This run uses the IHP SG13G2 PDK with a modified .lib file. The gates' delay, capacitance and power values were changed, so the results differ from those of the original IHP SG13G2. The other PDK files (.lef, .gds, wire RC) are unchanged.

### config.mk
export PLATFORM = ihp-sg13g2
export DESIGN_NAME = instruction_fetch_flat
export DESIGN_NICKNAME = d
export VERILOG_FILES = /design/src/rtl/instruction_fetch_if.sv /design/src/rtl/instruction_fetch.sv /design/src/flat_wrapper.sv
export SDC_FILE = /design/constraint.sdc
export NUM_CORES = 1
export LEC_CHECK = 0
export ABC_AREA = 1
export BUFFER_PORTS_ARGS = -buffer_cell sg13g2_buf_2
export CORE_MARGIN = 20
export CORE_UTILIZATION = 26
export CTS_BUF_LIST = sg13g2_buf_4 sg13g2_buf_8
export CTS_CLUSTER_SIZE = 7
export DETAILED_ROUTE_END_ITERATION = 10
export LIB_FILES = /design/modified/sg13g2_stdcell_typ_1p20V_25C.lib
export PLACE_DENSITY = 0.53
export SYNTH_ARGS = -nofsm -noshare
export SYNTH_HDL_FRONTEND = slang
export SYNTH_SLANG_ARGS = --single-unit
### constraint.sdc
create_clock -name clk -period 2 [get_ports clk]
set_input_delay 0.6 -clock clk [delete_from_list [all_inputs] [get_ports clk]]
set_output_delay 0.6 -clock clk [all_outputs]
set_load 0.1 [all_outputs]
### src/rtl/instruction_fetch_if.sv
// Fetch-stage bus: instruction memory port, downstream control and the
// registered instruction handed to the decoder.
interface instruction_fetch_if;
   logic [7:0] imem_addr;
   logic [7:0] imem_data;
   logic       stall;
   logic       redirect_en;
   logic [7:0] redirect_pc;
   logic [7:0] if_instr;
   logic [7:0] if_imm;
   logic       if_valid;
   logic [7:0] if_pc_next;

   modport master (
      output imem_addr,
      input  imem_data,
      input  stall,
      input  redirect_en,
      input  redirect_pc,
      output if_instr,
      output if_imm,
      output if_valid,
      output if_pc_next
   );

   modport slave (
      input  imem_addr,
      output imem_data,
      output stall,
      output redirect_en,
      output redirect_pc,
      input  if_instr,
      input  if_imm,
      input  if_valid,
      input  if_pc_next
   );
endinterface

### src/rtl/instruction_fetch.sv
// Byte-wide instruction fetch stage: loads the reset vector from M[0], then
// delivers 1-byte and 2-byte (opcode + immediate) instructions to the decoder.
module instruction_fetch #(
   parameter logic [3:0] TWO_BYTE_OPC = 4'd12,
   parameter logic [7:0] NOP_INSTR    = 8'h00
) (
   input  logic                clk,
   input  logic                rst_n,
   instruction_fetch_if.master bus
);

   typedef enum logic [1:0] {
      ST_BOOT = 2'd0,
      ST_OP   = 2'd1,
      ST_IMM  = 2'd2
   } state_t;

   state_t     r_state;
   logic [7:0] r_pc;
   logic [7:0] r_op_hold;
   logic [7:0] r_instr;
   logic [7:0] r_imm;
   logic       r_valid;
   logic [7:0] r_pc_next;

   logic [7:0] w_pc_inc;
   logic       w_two_byte;

   assign w_pc_inc   = r_pc + 8'd1;
   assign w_two_byte = (bus.imem_data[7:4] == TWO_BYTE_OPC);

   // BOOT reads the reset vector at address 0; afterwards memory follows the PC
   assign bus.imem_addr = (r_state == ST_BOOT) ? 8'h00 : r_pc;

   assign bus.if_instr   = r_instr;
   assign bus.if_imm     = r_imm;
   assign bus.if_valid   = r_valid;
   assign bus.if_pc_next = r_pc_next;

   // Fetch FSM: redirect beats stall beats normal fetch; a stall freezes everything
   always_ff @(posedge clk or negedge rst_n) begin
      if (!rst_n) begin
         r_state   <= ST_BOOT;
         r_pc      <= 8'h00;
         r_op_hold <= 8'h00;
         r_instr   <= NOP_INSTR;
         r_imm     <= 8'h00;
         r_valid   <= 1'b0;
         r_pc_next <= 8'h00;
      end else begin
         case (r_state)
            ST_BOOT: begin
               r_pc    <= bus.imem_data;
               r_instr <= NOP_INSTR;
               r_imm   <= 8'h00;
               r_valid <= 1'b0;
               r_state <= ST_OP;
            end
            ST_OP: begin
               if (bus.redirect_en) begin
                  r_pc      <= bus.redirect_pc;
                  r_op_hold <= 8'h00;
                  r_instr   <= NOP_INSTR;
                  r_imm     <= 8'h00;
                  r_valid   <= 1'b0;
                  r_state   <= ST_OP;
               end else if (bus.stall) begin
                  r_state <= ST_OP;
               end else if (w_two_byte) begin
                  r_op_hold <= bus.imem_data;
                  r_pc      <= w_pc_inc;
                  r_instr   <= NOP_INSTR;
                  r_imm     <= 8'h00;
                  r_valid   <= 1'b0;
                  r_state   <= ST_IMM;
               end else begin
                  r_instr   <= bus.imem_data;
                  r_imm     <= 8'h00;
                  r_valid   <= 1'b1;
                  r_pc_next <= w_pc_inc;
                  r_pc      <= w_pc_inc;
                  r_state   <= ST_OP;
               end
            end
            ST_IMM: begin
               if (bus.redirect_en) begin
                  r_pc      <= bus.redirect_pc;
                  r_op_hold <= 8'h00;
                  r_instr   <= NOP_INSTR;
                  r_imm     <= 8'h00;
                  r_valid   <= 1'b0;
                  r_state   <= ST_OP;
               end else if (bus.stall) begin
                  r_state <= ST_IMM;
               end else begin
                  r_instr   <= r_op_hold;
                  r_imm     <= bus.imem_data;
                  r_valid   <= 1'b1;
                  r_pc_next <= w_pc_inc;
                  r_pc      <= w_pc_inc;
                  r_state   <= ST_OP;
               end
            end
            default: begin
               r_state   <= ST_BOOT;
               r_pc      <= 8'h00;
               r_op_hold <= 8'h00;
               r_instr   <= NOP_INSTR;
               r_imm     <= 8'h00;
               r_valid   <= 1'b0;
            end
         endcase
      end
   end

endmodule

### src/flat_wrapper.sv
// flat-port wrapper written by rule: the top's interface ports become plain ports
module instruction_fetch_flat 
#(
   parameter logic [3:0] TWO_BYTE_OPC = 4'd12,
   parameter logic [7:0] NOP_INSTR    = 8'h00
)
  (clk, rst_n, bus_imem_addr, bus_imem_data, bus_stall, bus_redirect_en, bus_redirect_pc, bus_if_instr, bus_if_imm, bus_if_valid, bus_if_pc_next);
  instruction_fetch_if bus_i ();
  input  logic clk;
  input  logic rst_n;
  output wire logic [$bits(bus_i.imem_addr)-1:0] bus_imem_addr;
  input wire logic [$bits(bus_i.imem_data)-1:0] bus_imem_data;
  input wire logic [$bits(bus_i.stall)-1:0] bus_stall;
  input wire logic [$bits(bus_i.redirect_en)-1:0] bus_redirect_en;
  input wire logic [$bits(bus_i.redirect_pc)-1:0] bus_redirect_pc;
  output wire logic [$bits(bus_i.if_instr)-1:0] bus_if_instr;
  output wire logic [$bits(bus_i.if_imm)-1:0] bus_if_imm;
  output wire logic [$bits(bus_i.if_valid)-1:0] bus_if_valid;
  output wire logic [$bits(bus_i.if_pc_next)-1:0] bus_if_pc_next;
  assign bus_imem_addr = bus_i.imem_addr;
  assign bus_i.imem_data = bus_imem_data;
  assign bus_i.stall = bus_stall;
  assign bus_i.redirect_en = bus_redirect_en;
  assign bus_i.redirect_pc = bus_redirect_pc;
  assign bus_if_instr = bus_i.if_instr;
  assign bus_if_imm = bus_i.if_imm;
  assign bus_if_valid = bus_i.if_valid;
  assign bus_if_pc_next = bus_i.if_pc_next;
  instruction_fetch #(.TWO_BYTE_OPC(TWO_BYTE_OPC), .NOP_INSTR(NOP_INSTR)) u_core (.clk(clk), .rst_n(rst_n), .bus(bus_i));
endmodule
### ihp-sg13g2_excerpts/config.mk
# From ihp-sg13g2/config.mk (excerpt)
# The design's config.mk overrides what is set with ?=.
export DONT_USE_CELLS += \
sg13g2_lgcp_1 \
sg13g2_sighold \
sg13g2_slgcp_1 \
sg13g2_dfrbp_2
export IO_PLACER_V ?= Metal2
export IO_PLACER_H ?= Metal3
export CORE_MARGIN ?= 17.5
export PLACE_DENSITY ?= 0.65
export MIN_ROUTING_LAYER    ?= Metal2
export MAX_ROUTING_LAYER    ?= Metal5
### ihp-sg13g2_excerpts/tech.lef
# From ihp-sg13g2/lef/sg13g2_tech.lef (excerpt)
LAYER Metal1
  TYPE ROUTING ;
  DIRECTION HORIZONTAL ;
  PITCH 0.42 ;
  WIDTH 0.16 ;
END Metal1
LAYER Metal2
  TYPE ROUTING ;
  DIRECTION VERTICAL ;
  PITCH 0.48 ;
  WIDTH 0.20 ;
END Metal2
LAYER Metal3
  TYPE ROUTING ;
  DIRECTION HORIZONTAL ;
  PITCH 0.42 ;
  WIDTH 0.20 ;
END Metal3
LAYER Metal4
  TYPE ROUTING ;
  DIRECTION VERTICAL ;
  PITCH 0.48 ;
  WIDTH 0.20 ;
END Metal4
LAYER Metal5
  TYPE ROUTING ;
  DIRECTION HORIZONTAL ;
  PITCH 0.42 ;
  WIDTH 0.20 ;
END Metal5
# From ihp-sg13g2/lef/sg13g2_stdcell.lef (excerpt)
SITE CoreSite
  CLASS CORE ;
  SIZE 0.48 BY 3.78 ;
END CoreSite
### ihp-sg13g2_excerpts/setRC.tcl
# From ihp-sg13g2/setRC.tcl (excerpt)
# Resistance in kohm and capacitance in pF, per um of wire. Final timing uses extracted values instead.
set_layer_rc -layer Metal2 -resistance 2.53519E-03 -capacitance 1.69121E-04
set_layer_rc -layer Metal3 -resistance 1.54329E-03 -capacitance 1.82832E-04
set_layer_rc -layer Metal4 -resistance 6.31424E-04 -capacitance 1.66454E-04
set_layer_rc -layer Metal5 -resistance 6.84051E-04 -capacitance 8.57431E-05
set_wire_rc -signal -resistance 2.07259E-03 -capacitance 1.73072E-04
set_wire_rc -clock -resistance 2.48603E-03 -capacitance 1.44812E-04
### ihp-sg13g2_excerpts/modified/cells.lib
/* Modified .lib (not the original IHP SG13G2 values) */
/* An excerpt, not the whole library; the values are the modified ones that the flow read. It holds,
   for a selection of cell families, the type with the most instances after synthesis of run 1. Some
   cells of the worst setup path after synthesis of run 1 are included. Delay tables are given for
   some arcs of that path, cut to the rows and columns near its slews and loads. Further tables are
   examples, with their first few index points only. Everything else is left out. */
/* /design/modified/sg13g2_stdcell_typ_1p20V_25C.lib (modified) */
library (sg13g2_stdcell_typ_1p20V_25C) {
  delay_model : table_lookup;
  capacitive_load_unit (1,pf);
  leakage_power_unit : "1pW";
  time_unit : "1ns";
  voltage_unit : "1V";
  nom_voltage : 1.2;
  power_lut_template (POWER_7x7ds1) {
    variable_1 : input_transition_time;
    variable_2 : total_output_net_capacitance;
  }
  lu_table_template (TIMING_DELAY_7x7ds1) {
    variable_1 : input_net_transition;
    variable_2 : total_output_net_capacitance;
  }
  power_lut_template (passive_POWER_7x1ds1) {
    variable_1 : input_transition_time;
  }
  cell (sg13g2_a21oi_1) {
    area : 9.072;
    cell_leakage_power : 146.531;
    pin (Y) {
      direction : "output";
      function : "!((A1*A2)+B1)";
      max_capacitance : 0.3;
      timing () {
        related_pin : "A1";
        timing_sense : negative_unate;
        timing_type : combinational;
        cell_rise (TIMING_DELAY_7x7ds1) {
          index_1 ("0.0186, 0.0966, 0.174");
          index_2 ("0.001, 0.0234");
          values ( \
            "0.0656743, 0.250184", \
            "0.101707, 0.295627", \
            "0.121431, 0.333833" \
          );
        }
      }
    }
    pin (A1) {
      direction : "input";
      capacitance : 0.00310434;
      rise_capacitance : 0.0030755;
      fall_capacitance : 0.00313318;
    }
    pin (A2) {
      direction : "input";
      capacitance : 0.00314097;
      rise_capacitance : 0.00318869;
      fall_capacitance : 0.00309325;
    }
    pin (B1) {
      direction : "input";
      capacitance : 0.00296464;
      rise_capacitance : 0.00303726;
      fall_capacitance : 0.00289202;
    }
  }
  cell (sg13g2_buf_1) {
    area : 7.2576;
    pin (X) {
      direction : "output";
      function : "A";
      max_capacitance : 0.3;
      timing () {
        related_pin : "A";
        timing_sense : positive_unate;
        timing_type : combinational;
        cell_fall (TIMING_DELAY_7x7ds1) {
          index_1 ("0.0186, 0.0966");
          index_2 ("0.0234, 0.039, 0.0648");
          values ( \
            "0.129469, 0.171329, 0.240202", \
            "0.170563, 0.212502, 0.28143" \
          );
        }
      }
    }
    pin (A) {
      direction : "input";
      capacitance : 0.00239919;
      rise_capacitance : 0.00243029;
      fall_capacitance : 0.00236809;
    }
  }
  cell (sg13g2_buf_2) {
    area : 9.072;
    cell_leakage_power : 352.197;
    pin (X) {
      direction : "output";
      function : "A";
      max_capacitance : 0.6;
    }
    pin (A) {
      direction : "input";
      capacitance : 0.00277642;
      rise_capacitance : 0.00282278;
      fall_capacitance : 0.00273005;
    }
  }
  cell (sg13g2_dfrbpq_1) {
    area : 48.9888;
    cell_leakage_power : 801.51;
    pin (Q) {
      direction : "output";
      function : "IQ";
      max_capacitance : 0.3;
      timing () {
        related_pin : "CLK";
        timing_sense : non_unate;
        timing_type : rising_edge;
        cell_rise (TIMING_DELAY_7x7ds1) {
          index_1 ("0.0186, 0.0966, 0.174");
          index_2 ("0.001, 0.0234, 0.039");
          values ( \
            "0.218837, 0.310178, 0.370821", \
            "0.271436, 0.363583, 0.424388", \
            "0.307373, 0.39935, 0.460139" \
          );
        }
      }
    }
    pin (CLK) {
      direction : "input";
      capacitance : 0.00296356;
      rise_capacitance : 0.0031772;
      fall_capacitance : 0.0027143;
      internal_power () {
        rise_power (passive_POWER_7x1ds1) {
          index_1 ("0.0186, 0.0966");
          values ( \
            "0.00706995, 0.00682272" \
          );
        }
      }
    }
    pin (D) {
      direction : "input";
      capacitance : 0.00151899;
      rise_capacitance : 0.0015082;
      fall_capacitance : 0.0015298;
    }
    pin (RESET_B) {
      direction : "input";
      capacitance : 0.00544273;
      rise_capacitance : 0.00545335;
      fall_capacitance : 0.00543387;
    }
    ff (IQ,IQN) {
      clear : "RESET_B'";
      clocked_on : "CLK";
      next_state : "D";
    }
  }
  cell (sg13g2_inv_1) {
    area : 5.4432;
    cell_leakage_power : 105.215;
    pin (Y) {
      direction : "output";
      function : "!(A)";
      max_capacitance : 0.3;
      timing () {
        related_pin : "A";
        timing_sense : negative_unate;
        timing_type : combinational;
        cell_rise (TIMING_DELAY_7x7ds1) {
          index_1 ("0.0186, 0.0966, 0.174");
          index_2 ("0.001, 0.0234, 0.039");
          values ( \
            "0.0246776, 0.101876, 0.153764", \
            "0.0478001, 0.152855, 0.20681", \
            "0.0593512, 0.193236, 0.253484" \
          );
        }
      }
      internal_power () {
        related_pin : "A";
        rise_power (POWER_7x7ds1) {
          index_1 ("0.0186, 0.0966");
          index_2 ("0.001, 0.0234, 0.039");
          values ( \
            "0.00106286, 0.00136677, 0.00136259", \
            "0.00106254, 0.0011976, 0.00125126" \
          );
        }
      }
    }
    pin (A) {
      direction : "input";
      capacitance : 0.00346961;
      rise_capacitance : 0.00353223;
      fall_capacitance : 0.00340701;
    }
  }
  cell (sg13g2_mux2_1) {
    area : 18.144;
    cell_leakage_power : 569.043;
    pin (X) {
      direction : "output";
      function : "(!S*A0)+(S*A1)";
      max_capacitance : 0.3;
      timing () {
        related_pin : "A0";
        timing_sense : positive_unate;
        timing_type : combinational;
        cell_rise (TIMING_DELAY_7x7ds1) {
          index_1 ("0.0186, 0.0966, 0.174");
          index_2 ("0.001, 0.0234, 0.039");
          values ( \
            "0.074652, 0.141382, 0.183326", \
            "0.108209, 0.175254, 0.217289", \
            "0.131045, 0.198933, 0.241104" \
          );
        }
      }
    }
    pin (A0) {
      direction : "input";
      capacitance : 0.0030308;
      rise_capacitance : 0.00307708;
      fall_capacitance : 0.00298451;
    }
    pin (A1) {
      direction : "input";
      capacitance : 0.00314422;
      rise_capacitance : 0.00319032;
      fall_capacitance : 0.00309813;
    }
    pin (S) {
      direction : "input";
      capacitance : 0.00550484;
      rise_capacitance : 0.00555528;
      fall_capacitance : 0.00545439;
    }
  }
  cell (sg13g2_nand2_1) {
    area : 7.2576;
    cell_leakage_power : 179.553;
    pin (Y) {
      direction : "output";
      function : "!(A*B)";
      max_capacitance : 0.3;
      timing () {
        related_pin : "A";
        timing_sense : negative_unate;
        timing_type : combinational;
        cell_rise (TIMING_DELAY_7x7ds1) {
          index_1 ("0.0186, 0.0966, 0.174");
          index_2 ("0.001, 0.0234, 0.039");
          values ( \
            "0.0249898, 0.0955463, 0.143106", \
            "0.0480762, 0.142464, 0.19172", \
            "0.0595972, 0.179639, 0.234777" \
          );
        }
      }
    }
    pin (A) {
      direction : "input";
      capacitance : 0.00303023;
      rise_capacitance : 0.00307402;
      fall_capacitance : 0.00298643;
    }
    pin (B) {
      direction : "input";
      capacitance : 0.00312703;
      rise_capacitance : 0.00325083;
      fall_capacitance : 0.00300321;
    }
  }
  cell (sg13g2_nor2_1) {
    area : 7.2576;
    cell_leakage_power : 145.945;
    pin (Y) {
      direction : "output";
      function : "!(A+B)";
      max_capacitance : 0.3;
      timing () {
        related_pin : "A";
        timing_sense : negative_unate;
        timing_type : combinational;
        cell_fall (TIMING_DELAY_7x7ds1) {
          index_1 ("0.0186, 0.0966");
          index_2 ("0.001, 0.0234");
          values ( \
            "0.0271588, 0.0827923", \
            "0.0555516, 0.133107" \
          );
        }
      }
    }
    pin (A) {
      direction : "input";
      capacitance : 0.00246295;
      rise_capacitance : 0.00243987;
      fall_capacitance : 0.00248604;
    }
    pin (B) {
      direction : "input";
      capacitance : 0.00236444;
      rise_capacitance : 0.00242414;
      fall_capacitance : 0.00230473;
    }
  }
  cell (sg13g2_nor2b_1) {
    area : 9.072;
    pin (Y) {
      direction : "output";
      function : "!(A+!B_N)";
      max_capacitance : 0.3;
      timing () {
        related_pin : "A";
        timing_sense : negative_unate;
        timing_type : combinational;
        cell_rise (TIMING_DELAY_7x7ds1) {
          index_1 ("0.0966, 0.174");
          index_2 ("0.039, 0.0648, 0.108");
          values ( \
            "0.317134, 0.477963, 0.746752", \
            "0.35479, 0.515164, 0.783837" \
          );
        }
      }
    }
    pin (A) {
      direction : "input";
      capacitance : 0.00236802;
      rise_capacitance : 0.00242788;
      fall_capacitance : 0.00230816;
    }
    pin (B_N) {
      direction : "input";
      capacitance : 0.0018354;
      rise_capacitance : 0.00185987;
      fall_capacitance : 0.00181095;
    }
  }
  cell (sg13g2_o21ai_1) {
    area : 9.072;
    cell_leakage_power : 217.821;
    pin (Y) {
      direction : "output";
      function : "!((A1+A2)*B1)";
      max_capacitance : 0.3;
      timing () {
        related_pin : "A1";
        timing_sense : negative_unate;
        timing_type : combinational;
        cell_rise (TIMING_DELAY_7x7ds1) {
          index_1 ("0.0186, 0.0966, 0.174");
          index_2 ("0.001, 0.0234, 0.039");
          values ( \
            "0.0621626, 0.207973, 0.307815", \
            "0.0886739, 0.23811, 0.338215", \
            "0.105912, 0.263901, 0.364373" \
          );
        }
      }
      internal_power () {
        related_pin : "B1";
        rise_power (POWER_7x7ds1) {
          index_1 ("0.0186, 0.0966");
          index_2 ("0.001, 0.0234, 0.039");
          values ( \
            "0.00103568, 0.00134975, 0.00134509", \
            "0.000941892, 0.00120541, 0.00122924" \
          );
        }
      }
    }
    pin (A1) {
      direction : "input";
      capacitance : 0.00273096;
      rise_capacitance : 0.00280599;
      fall_capacitance : 0.00265593;
    }
    pin (A2) {
      direction : "input";
      capacitance : 0.00270589;
      rise_capacitance : 0.00285731;
      fall_capacitance : 0.00255446;
    }
    pin (B1) {
      direction : "input";
      capacitance : 0.0025998;
      rise_capacitance : 0.00267269;
      fall_capacitance : 0.00252691;
    }
  }
  cell (sg13g2_xnor2_1) {
    area : 14.5152;
    cell_leakage_power : 440.173;
    pin (Y) {
      direction : "output";
      function : "!(A^B)";
      max_capacitance : 0.3;
      timing () {
        related_pin : "A";
        timing_sense : non_unate;
        timing_type : combinational;
        cell_rise (TIMING_DELAY_7x7ds1) {
          index_1 ("0.0186, 0.0966");
          index_2 ("0.001, 0.0234, 0.039");
          values ( \
            "0.0614676, 0.210649, 0.312272", \
            "0.0925897, 0.246999, 0.349033" \
          );
        }
      }
    }
    pin (A) {
      direction : "input";
      capacitance : 0.00601532;
      rise_capacitance : 0.00605083;
      fall_capacitance : 0.0059798;
    }
    pin (B) {
      direction : "input";
      capacitance : 0.00544449;
      rise_capacitance : 0.00546728;
      fall_capacitance : 0.0054217;
    }
  }
}
# results with the modified .lib
* Cells and area after synthesis of run 1, for the excerpt's cell types
** Instances and area
- dfrbpq_1 :: count 43, area of all instances 2106.5 µm²
- inv_1 :: count 35, area of all instances 190.5 µm²
- o21ai_1 :: count 34, area of all instances 308.4 µm²
- a21oi_1 :: count 21, area of all instances 190.5 µm²
- nand2_1 :: count 21, area of all instances 152.4 µm²
- nor2_1 :: count 19, area of all instances 137.9 µm²
- nor2b_1 :: count 11, area of all instances 99.8 µm²
- buf_2 :: count 5, area of all instances 45.4 µm²
- mux2_1 :: count 4, area of all instances 72.6 µm²
- xnor2_1 :: count 3, area of all instances 43.5 µm²
- buf_1 :: count 3, area of all instances 21.8 µm²
- other types (14) :: count 52, area of all instances 583.9 µm²
- total :: count 251, area of all instances 3953.2 µm²

* Slew, load and delay along the worst setup path after synthesis of run 1
No wires, ideal clock.
** Start of the path
- Path type :: register -> output
- Clock arrival at the launching flip-flop :: 0.0000 ns
** Arcs
- dfrbpq_1 :: arc CLK -> Q, edges rise -> rise, slew at the input 0.0000 ns, fanout 3, load 0.0106 pF, cell delay 0.2455 ns
- nor2_1 :: arc A -> Y, edges rise -> fall, slew at the input 0.0758 ns, fanout 7, load 0.0212 pF, cell delay 0.1126 ns
- buf_1 :: arc A -> X, edges fall -> fall, slew at the input 0.0901 ns, fanout 10, load 0.0246 pF, cell delay 0.1705 ns
- nor2b_1 :: arc A -> Y, edges fall -> rise, slew at the input 0.1008 ns, fanout 1, load 0.1000 pF, cell delay 0.6990 ns
** End of the path
- Arrival time :: 1.2276 ns
- Data required time :: 1.4000 ns
- Slack :: 0.1724 ns

# results with the modified .lib
==> metrics, run 1 <==
largest family of logic cells by synthesized area=simple AND/OR/NAND/NOR gates; Ys Warns=1; CP max FO=6; root buffer cell=buf_4; Worst R2R Start=u_core.r_state[0]; maximum vdd drop=6.10 mV; Resized cells post-CTS=0; CTS buffer count=9; max-fanout violation count=0; P_leak=1410 nW; post-synthesis compound-gate area fraction=16.1%; Worst Tran Pin Value=0.291 ns; final wirelength=8960 um; Mapped Cells=251; RSZ-0062 raised after global routing=no; Worst-path clk slew=0.06 ns; TritonRoute pass-1 iters=4; worst r2r dst=u_core.r_op_hold[4]; Routed Antenna Nets=0; Vias=1861; WP data required=1.40 ns; most frequent cells in the layout=buf_2 (55), dfrbpq_1 (43), inv_1 (40); Synth Register Bits=43; Post-CTS Setup Bufs=0; number of global-route vias before repair=2039; DRT iter0 DRCs=86; CP Launch Type=flip-flop; Residual DRC=0; Yosys top cell by area=dfrbpq_1; htree depth=3; most common cell after layout, fill and taps aside=buf_2; mux cell area share after synthesis=1.84%; Syn Nets=271; Inserted Diodes=0; max cap viols=0; status=finished, final reports clean; Synth top area share=53.3%; Hold Crit Start=u_core.bus.if_pc_next[1]; Initial Utilization=27.5%; ratio of cells with drive above 1 in the final layout=23.9%; post-synthesis xor/xnor area fraction=1.47%; Synth Area per Inst=15.8 um^2; total track usage=4.66%; max incr delay on CP=0.32 ns; CP max stage cell=buf_2; Fin. Hold Viols=0; sequential share of the synthesized area=53.3%; Sink Count=43; Hold Buf Count CTS=0; Register-to-Register Path Depth=8; period utilization=95.4%; hold depth=2; FF-to-FF setup slack=0.47 ns; Worst Clk Skew=0.00943 ns; Die H=163 um; Setup violations, final=0; critical path class=flip-flop to output port; vias per std cell=5.62; power per standard cell area=577 mW/mm^2; clk buf depth=2; post-route insts no fill=331; FP Rows=31; filler instances=995; Slew HR=88.4%; first-pass GRT wire length=13400 um; NumNets Final=348; Hold EP=u_core.bus.if_pc_next[1]; WL/cell=27.1 um; I/O pin count=53; Routability Congestion=0.527; Port Buf Inserts=52; die width=163 um; Core ar.=0.0144 mm^2; final slew viol count=0; residual overflow from global routing=0; Arr. time, crit path=1.31 ns; synthesized area=0.00395 mm^2; FMAX=0.524 GHz; area grow syn2layout=17.2%; Synth cell types=25; initial antenna violation count=0; Crit. End Element=output port; post-layout minimum cycle time=1.91 ns; CTS tree=built; tapcells inserted=0; post-route setup TNS=0 ns; die area=0.0267 mm^2; Inst Count DP=317; post-synthesis simple-gate area fraction=18.2%; largest net degree at the start of global routing=9; dpl hpwl=7220 um; top post-synthesis cells by area=dfrbpq_1 (53%), o21ai_1 (7.8%), inv_1 (4.8%), a21oi_1 (4.8%), nand3_1 (4.1%); latest clock arrival within the worst-skew pair=0.30 ns; crit-path cells=nor2_1, buf_1, nor2b_1, buf_2; Worst Hold Class=flip-flop to flip-flop
-- Yosys cell counts --
library cell / n
nor2_1: 19
o21ai_1: 34
buf_1: 3
inv_4: 2
nor3_1: 1
nand2_2: 2
nand3_1: 18
mux2_1: 4
nor2b_1: 11
buf_4: 2
a21o_1: 1
buf_2: 5
xnor2_1: 3
a221oi_1: 1
a21oi_1: 21
buf_8: 2
a22oi_1: 10
inv_1: 35
nand2b_1: 1
xor2_1: 1
nor2_2: 7
inv_2: 1
dfrbpq_1: 43
nand2_1: 21
nor3_2: 3
-- cell families after synthesis --
| group | after synthesis |
|---|---|
| simple gates | 83 |
| compound gates | 67 |
| buf+inv | 50 |
| flops | 43 |
| xor+xnor | 4 |
| mux | 4 |
-- registers in the layout, summed over array words and instances, names as in the netlist --
register	flops
u_core.bus.if_imm	8
u_core.bus.if_instr	8
u_core.bus.if_pc_next	8
u_core.r_op_hold	8
u_core.r_pc	8
u_core.r_state	2
u_core.bus.if_valid	1
-- critical path, delay by kind of cell, from the launching register on --
kind,cells,cell delay [ns]
flip-flops,1,0.30
AND/OR/NAND/NOR,2,0.22
buffers and inverters,2,0.48
-- metal layers --
layer   GRT usage, %  wire [um]  vias up
Metal3          8.39       4350       22
Metal5             0          0        -
Metal4        0.0687        130        0
Metal1             -          -     1025
Metal2          10.4       4480      814
-- how the worst max path moves through the flow --
stage,start,to,slack [ns],depth (start not counted)
6_report,u_core.r_state[0],bus_imem_addr[4],0.09,4
5_1_grt,u_core.r_state[1],bus_imem_addr[4],0.004,4
4_1_cts,u_core.r_state[1],bus_imem_addr[4],0.10,4
3_5_place_dp,bus_imem_data[4],u_core.r_op_hold[6],0.21,9
3_3_place_gp,bus_imem_data[5],u_core.r_op_hold[7],0.22,9
2_1_floorplan,u_core.r_state[1],bus_imem_addr[4],0.17,3
-- final cells by class --
| type | count | area, um^2 | share of cell area (%) |
|---|---|---|---|
| Inverter | 38 | 220 | 4.74 |
| Clock inverter | 5 | 27.2 | 0.587 |
| Timing Repair Buffer | 78 | 666 | 14.4 |
| Clock buffer | 9 | 131 | 2.82 |
| Sequential cell | 43 | 2110 | 45.5 |
| Multi-Input combinational cell | 158 | 1480 | 32.0 |
-- report_power, final --
part	internal [mW]	switching (mW)	total [mW]
Clock	0.0960	0.213	0.310
Sequential	0.950	0.102	1.05
Combinational	0.187	1.12	1.31
-- per-stage QoR --
stage / util, % / setup WS, ns / instance area [um^2] / hold slack [ns] / power, mW
after floorplan: - / 0.172 / 3950 / 0.343 / 2.11
after global placement: 31.1 / 0.223 / 4480 / 0.367 / 2.39
after detailed placement: 31.1 / 0.210 / 4480 / 0.361 / 2.39
after CTS: 32.2 / 0.102 / 4630 / 0.386 / 2.71
after global routing: 32.2 / 0.00421 / 4630 / 0.397 / 2.84
final: 32.2 / 0.0928 / 4630 / 0.388 / 2.67
(Power assumes the default switching activity.)
==> run 2, diff against run 1 <==
--- a/config.mk
+++ b/config.mk
@@ -13,7 +13,7 @@
 export CTS_CLUSTER_SIZE = 7
 export DETAILED_ROUTE_END_ITERATION = 10
 export LIB_FILES = /design/modified/sg13g2_stdcell_typ_1p20V_25C.lib
-export PLACE_DENSITY = 0.53
+export PLACE_DENSITY = 0.55
 export SYNTH_ARGS = -nofsm -noshare
 export SYNTH_HDL_FRONTEND = slang
 export SYNTH_SLANG_ARGS = --single-unit
==> constraint.sdc (replaced) <==
create_clock -name clk -period 1.7 [get_ports clk]
set_input_delay 0.51 -clock clk [delete_from_list [all_inputs] [get_ports clk]]
set_output_delay 0.51 -clock clk [all_outputs]
set_load 0.1 [all_outputs]
# results with the modified .lib
==> run 2 against run 1 <==
Compared with the run above:
- sequential power grew 18%
- die area is the same
- non-clock buffer count is 1 higher
- largest power group unchanged
- utilization increased by 0.92 points
- via count grew 1.2%
- critical path depth stayed put
==> metrics, run 2 (synthesis results as in run 1) <==
final wirelength=8760 um; latest clock arrival within the worst-skew pair=0.29 ns; TritonRoute pass-1 iters=4; Arr. time, crit path=1.10 ns; FMAX=0.620 GHz; vias per std cell=5.67; Worst R2R Start=u_core.r_state[0]; post-layout minimum cycle time=1.61 ns; routed wl Metal3=4140 um; htree depth=3; period utilization=94.9%; Core ar.=0.0144 mm^2; Routed Antenna Nets=0; DRT iter0 DRCs=47; final slew viol count=0; P_sw=1.71 mW; Sink Count=43; CTS buffer count=9; sw frac=52.8%; total track usage=4.55%; RSZ-0062 raised after global routing=no; max cap viols=0; Register-to-Register Path Depth=7; Area after DPL=0.00451 mm^2; Vias=1884; combinational share of power=50.5%; area grow syn2layout=20.6%; residual overflow from global routing=0; root buffer cell=buf_4; P_leak=1410 nW; worst hold margin=0.385 ns; Setup violations, final=0; Metal4 routed WL=121 um; Sequential Power Share=38.3%; Residual DRC=0; Fin. Hold Viols=0; Slew HR=88.5%; number of global-route vias before repair=2018; WP data required=1.19 ns; hold depth=1; die width=163 um; Int Pwr=1.52 mW; dpl hpwl=7030 um; worst r2r dst=u_core.bus.if_instr[2]; most common cell after layout, fill and taps aside=buf_2; FF-to-FF setup slack=0.21 ns; Clock Power Share=11.2%; post-route Metal2 wirelength=4500 um; maximum vdd drop=6.57 mV; Worst Tran Pin Value=0.287 ns; Hold Crit Start=u_core.r_op_hold[4]; Port Buf Inserts=52; initial antenna violation count=0; Post-CTS Setup Bufs=0; WL/cell=26.4 um; critical path class=flip-flop to output port; CP max FO=5; max-fanout violation count=0; Crit. End Element=output port; FP Rows=31; Hold EP=u_core.r_op_hold[4]; I/O pin count=53; Initial Utilization=27.5%; first-pass GRT wire length=13200 um; CTS tree=built; cell area after layout=0.00477 mm^2; Hold Buf Count CTS=0; Die H=163 um; power per standard cell area=678 mW/mm^2; Routability Congestion=0.500; tapcells inserted=0; Inserted Diodes=0; status=finished, final reports clean; Worst-path clk slew=0.06 ns; Worst Clk Skew=0.00641 ns; clk buf depth=2; CP Launch Type=flip-flop; NumNets Final=349; ratio of cells with drive above 1 in the final layout=25.9%; most frequent cells in the layout=buf_2 (49), dfrbpq_1 (42), inv_1 (40); Worst Hold Class=flip-flop to flip-flop; die area=0.0267 mm^2; largest net degree at the start of global routing=9
run 2: what timing repair did:
item	4_1_cts	5_1_grt
setup endpoints to repair	7	8
cloned	0	0
resized for setup	7	10
run 2: worst max-delay path by stage:
| stage | slack (ns) | start | depth (start not counted) | to |
|---|---|---|---|---|
| final | 0.09 | u_core.r_state[0] | 4 | bus_imem_addr[4] |
| after global routing | 0.004 | u_core.r_pc[0] | 3 | bus_imem_addr[0] |
| after CTS | 0.005 | u_core.r_state[1] | 4 | bus_imem_addr[1] |
| after detailed placement | 0.04 | bus_redirect_en | 7 | u_core.bus.if_instr[2] |
| after global placement | 0.02 | bus_stall | 8 | u_core.bus.if_instr[2] |
| after floorplan | -0.04 | u_core.r_state[1] | 3 | bus_imem_addr[4] |
run 2: layer usage:
layer | share of wire, % | track usage [%] | up-vias
Metal5 | 0 | 0 | -
Metal4 | 1.4 | 0 | 0
Metal3 | 47 | 7.65 | 21
Metal2 | 51 | 10.9 | 843
Metal1 | - | - | 1020
run 2: power groups by stage:
stage               combinational, mW  sequential, mW  clock, mW
finish                           1.63            1.24      0.362
global route                     1.75            1.26      0.408
CTS                              1.59            1.24      0.377
detailed placement               1.56            1.25          0
global placement                 1.56            1.25          0
floorplan                       0.786            1.69          0
run 2: cell type report:
type | count | area [um^2]
flip-flops and latches | 43 | 2110
clock buffers | 9 | 131
inverters | 38 | 220
fillers | 976 | 9630
repair buffers | 79 | 789
clock inverters | 5 | 27.2
multi-input cells | 158 | 1490
run 2: metrics by stage:
stage	instances	power, mW	setup slack [ns]	TNS, ns	util [%]
2_1_floorplan	251	2.48	-0.0375	-0.297	-
3_3_place_gp	318	2.80	0.0238	0	31.3
3_5_place_dp	318	2.81	0.0421	0	31.3
4_1_cts	332	3.21	0.00540	0	32.7
5_1_grt	332	3.42	0.00401	0	33.1
6_report	332	3.23	0.0862	0	33.1
run 2: critical path, stage by stage, from the launching register on:
cell,delay (ns)
dfrbpq_1,0.30
nor2_2,0.09
buf_2,0.13
nor2b_1,0.08
buf_4,0.22
==> run 3, diff against run 2 <==
==> constraint.sdc (replaced) <==
create_clock -name clk -period 1.4 [get_ports clk]
set_input_delay 0.42 -clock clk [delete_from_list [all_inputs] [get_ports clk]]
set_output_delay 0.42 -clock clk [all_outputs]
set_load 0.1 [all_outputs]
# results with the modified .lib
==> run 3 against run 2 <==
Compared with the run above:
- the flow now finishes with violations (setup timing)
- final cell count up 7.2%
- flip-flop and latch count did not move
- clock power grew 25%
- via count up 5.3%
==> metrics, run 3 (synthesis results as in run 1) <==
status=finished, violations left; failing checks=setup timing; Worst Clk Skew=0.00796 ns; WL/cell=25.6 um; crit-path cells=nor2_2, buf_2, nor2_2, buf_8; TritonRoute pass-1 iters=4; CTS tree=built; area grow syn2layout=33.0%; final slew viol count=0; filler instances=937; CP max stage cell=dfrbpq_2; ratio of cells with drive above 1 in the final layout=32.0%; post-layout minimum cycle time=1.44 ns; Metal4 usage=0%; Setup violations, final=8; WP buf/inv=2; Multi-input gate area=0.00152 mm^2; Hold Buf Count CTS=0; worst hold margin=0.365 ns; total track usage=4.62%; residual overflow from global routing=0; I/O pin count=53; Initial Utilization=27.5%; Worst-path clk slew=0.06 ns; most numerous cell on the critical path=nor2_2; Core ar.=0.0144 mm^2; CP Launch Type=flip-flop; Crit path depth=4; die area=0.0267 mm^2; GR Layer Usage Metal3=7.87%; FMAX=0.693 GHz; CP max FO=4; Slew HR=89.3%; max incr delay on CP=0.29 ns; maximum vdd drop=9.52 mV; tapcells inserted=0; most common cell after layout, fill and taps aside=buf_2; latest clock arrival within the worst-skew pair=0.29 ns; register area=0.00212 mm^2; cell area after layout=0.00526 mm^2; Fin. Hold Viols=0; DRT iter0 DRCs=120; critical path startpoint=u_core.r_state[1]; vias per std cell=5.57; post-route setup TNS=-0.199 ns; initial antenna violation count=0; Inserted Diodes=0; Routability Congestion=0.503; critical path class=flip-flop to output port; final wirelength=9100 um; die width=163 um; CP delay by family, top=flip-flops; Worst Hold Class=input port to flip-flop; Port Buf Inserts=52; Metal2 Track Usage GR=11.0%; first-pass GRT wire length=13500 um; WP data required=0.98 ns; max-fanout violation count=0; max cap viols=0; number of global-route vias before repair=2062; clk buf depth=2; Worst R2R Start=u_core.r_state[1]; GR peak layer=Metal2; Arr. time, crit path=1.02 ns; hold depth=3; setup ws final=-0.0430 ns; power per standard cell area=794 mW/mm^2; Final Power=4.17 mW; NumNets Final=373; htree depth=3; P_leak=1370 nW; Area after DPL=0.00484 mm^2; root buffer cell=buf_4; Routed Antenna Nets=0; Sink Count=43; CTS buffer count=9; Residual DRC=0; FP Rows=31; period utilization=103%; RSZ-0062 raised after global routing=yes; largest net degree at the start of global routing=9; worst r2r dst=u_core.bus.if_instr[4]; Worst Tran Pin Value=0.269 ns; Setup crit end=bus_imem_addr[2]; Vias=1983; most frequent cells in the layout=buf_2 (52), inv_1 (39), dfrbpq_1 (37); Die H=163 um; Crit. End Element=output port; FF-to-FF setup slack=0.04 ns; Register-to-Register Path Depth=9; dpl hpwl=7190 um
[run 3: power by group]
group,switching [mW],internal (mW)
combinational,1.69,0.517
clock,0.313,0.137
sequential,0.143,1.36
[run 3: how the worst min path moves through the flow]
stage                      endpoint           startpoint
2_1_floorplan   u_core.r_op_hold[4]  u_core.r_op_hold[4]
3_3_place_gp    u_core.r_op_hold[4]  u_core.r_op_hold[4]
3_5_place_dp    u_core.r_op_hold[4]  u_core.r_op_hold[4]
4_1_cts        u_core.bus.if_imm[3]     bus_imem_data[3]
5_1_grt         u_core.r_op_hold[2]     bus_imem_data[2]
6_report       u_core.bus.if_imm[3]     bus_imem_data[3]
[run 3: layout make-up]
| type | instances | share of cell area, % |
|---|---|---|
| sequential | 43 | 40.3 |
| multi-input combinational | 158 | 28.9 |
| timing repair buffer | 103 | 23.6 |
| inverter | 38 | 4.21 |
| clock buffer | 9 | 2.49 |
| clock inverter | 5 | 0.518 |
[run 3: what timing repair did]
item                       4_1_cts  5_1_grt
setup endpoints to repair        9       38
setup buffers                    2        5
resized for setup               23        9
pin swaps                        1        4
[run 3: worst reg2reg max path, stage delays in order, from the launching register on]
cell	delay (ns)
dfrbpq_2	0.30
inv_1	0.07
nor2_1	0.13
nor2_2	0.11
nor2_2	0.09
buf_8	0.12
buf_2	0.12
buf_1	0.13
nand2_1	0.07
o21ai_1	0.05
[run 3: through the flow]
stage,worst slack [ns],cells,util [%]
after global placement,-0.0991,335,33.6
after detailed placement,-0.0993,335,33.6
final,-0.0430,356,36.5
after global routing,-0.108,356,36.5
after floorplan,-0.248,251,-
after CTS,-0.0449,351,35.6
[run 3: per-layer routing]
layer	vias up	routed length (um)	share of wire [%]
Metal1	1071	-	-
Metal2	875	4780	53
Metal3	37	4200	46
Metal4	0	120	1.3
Metal5	-	0	0
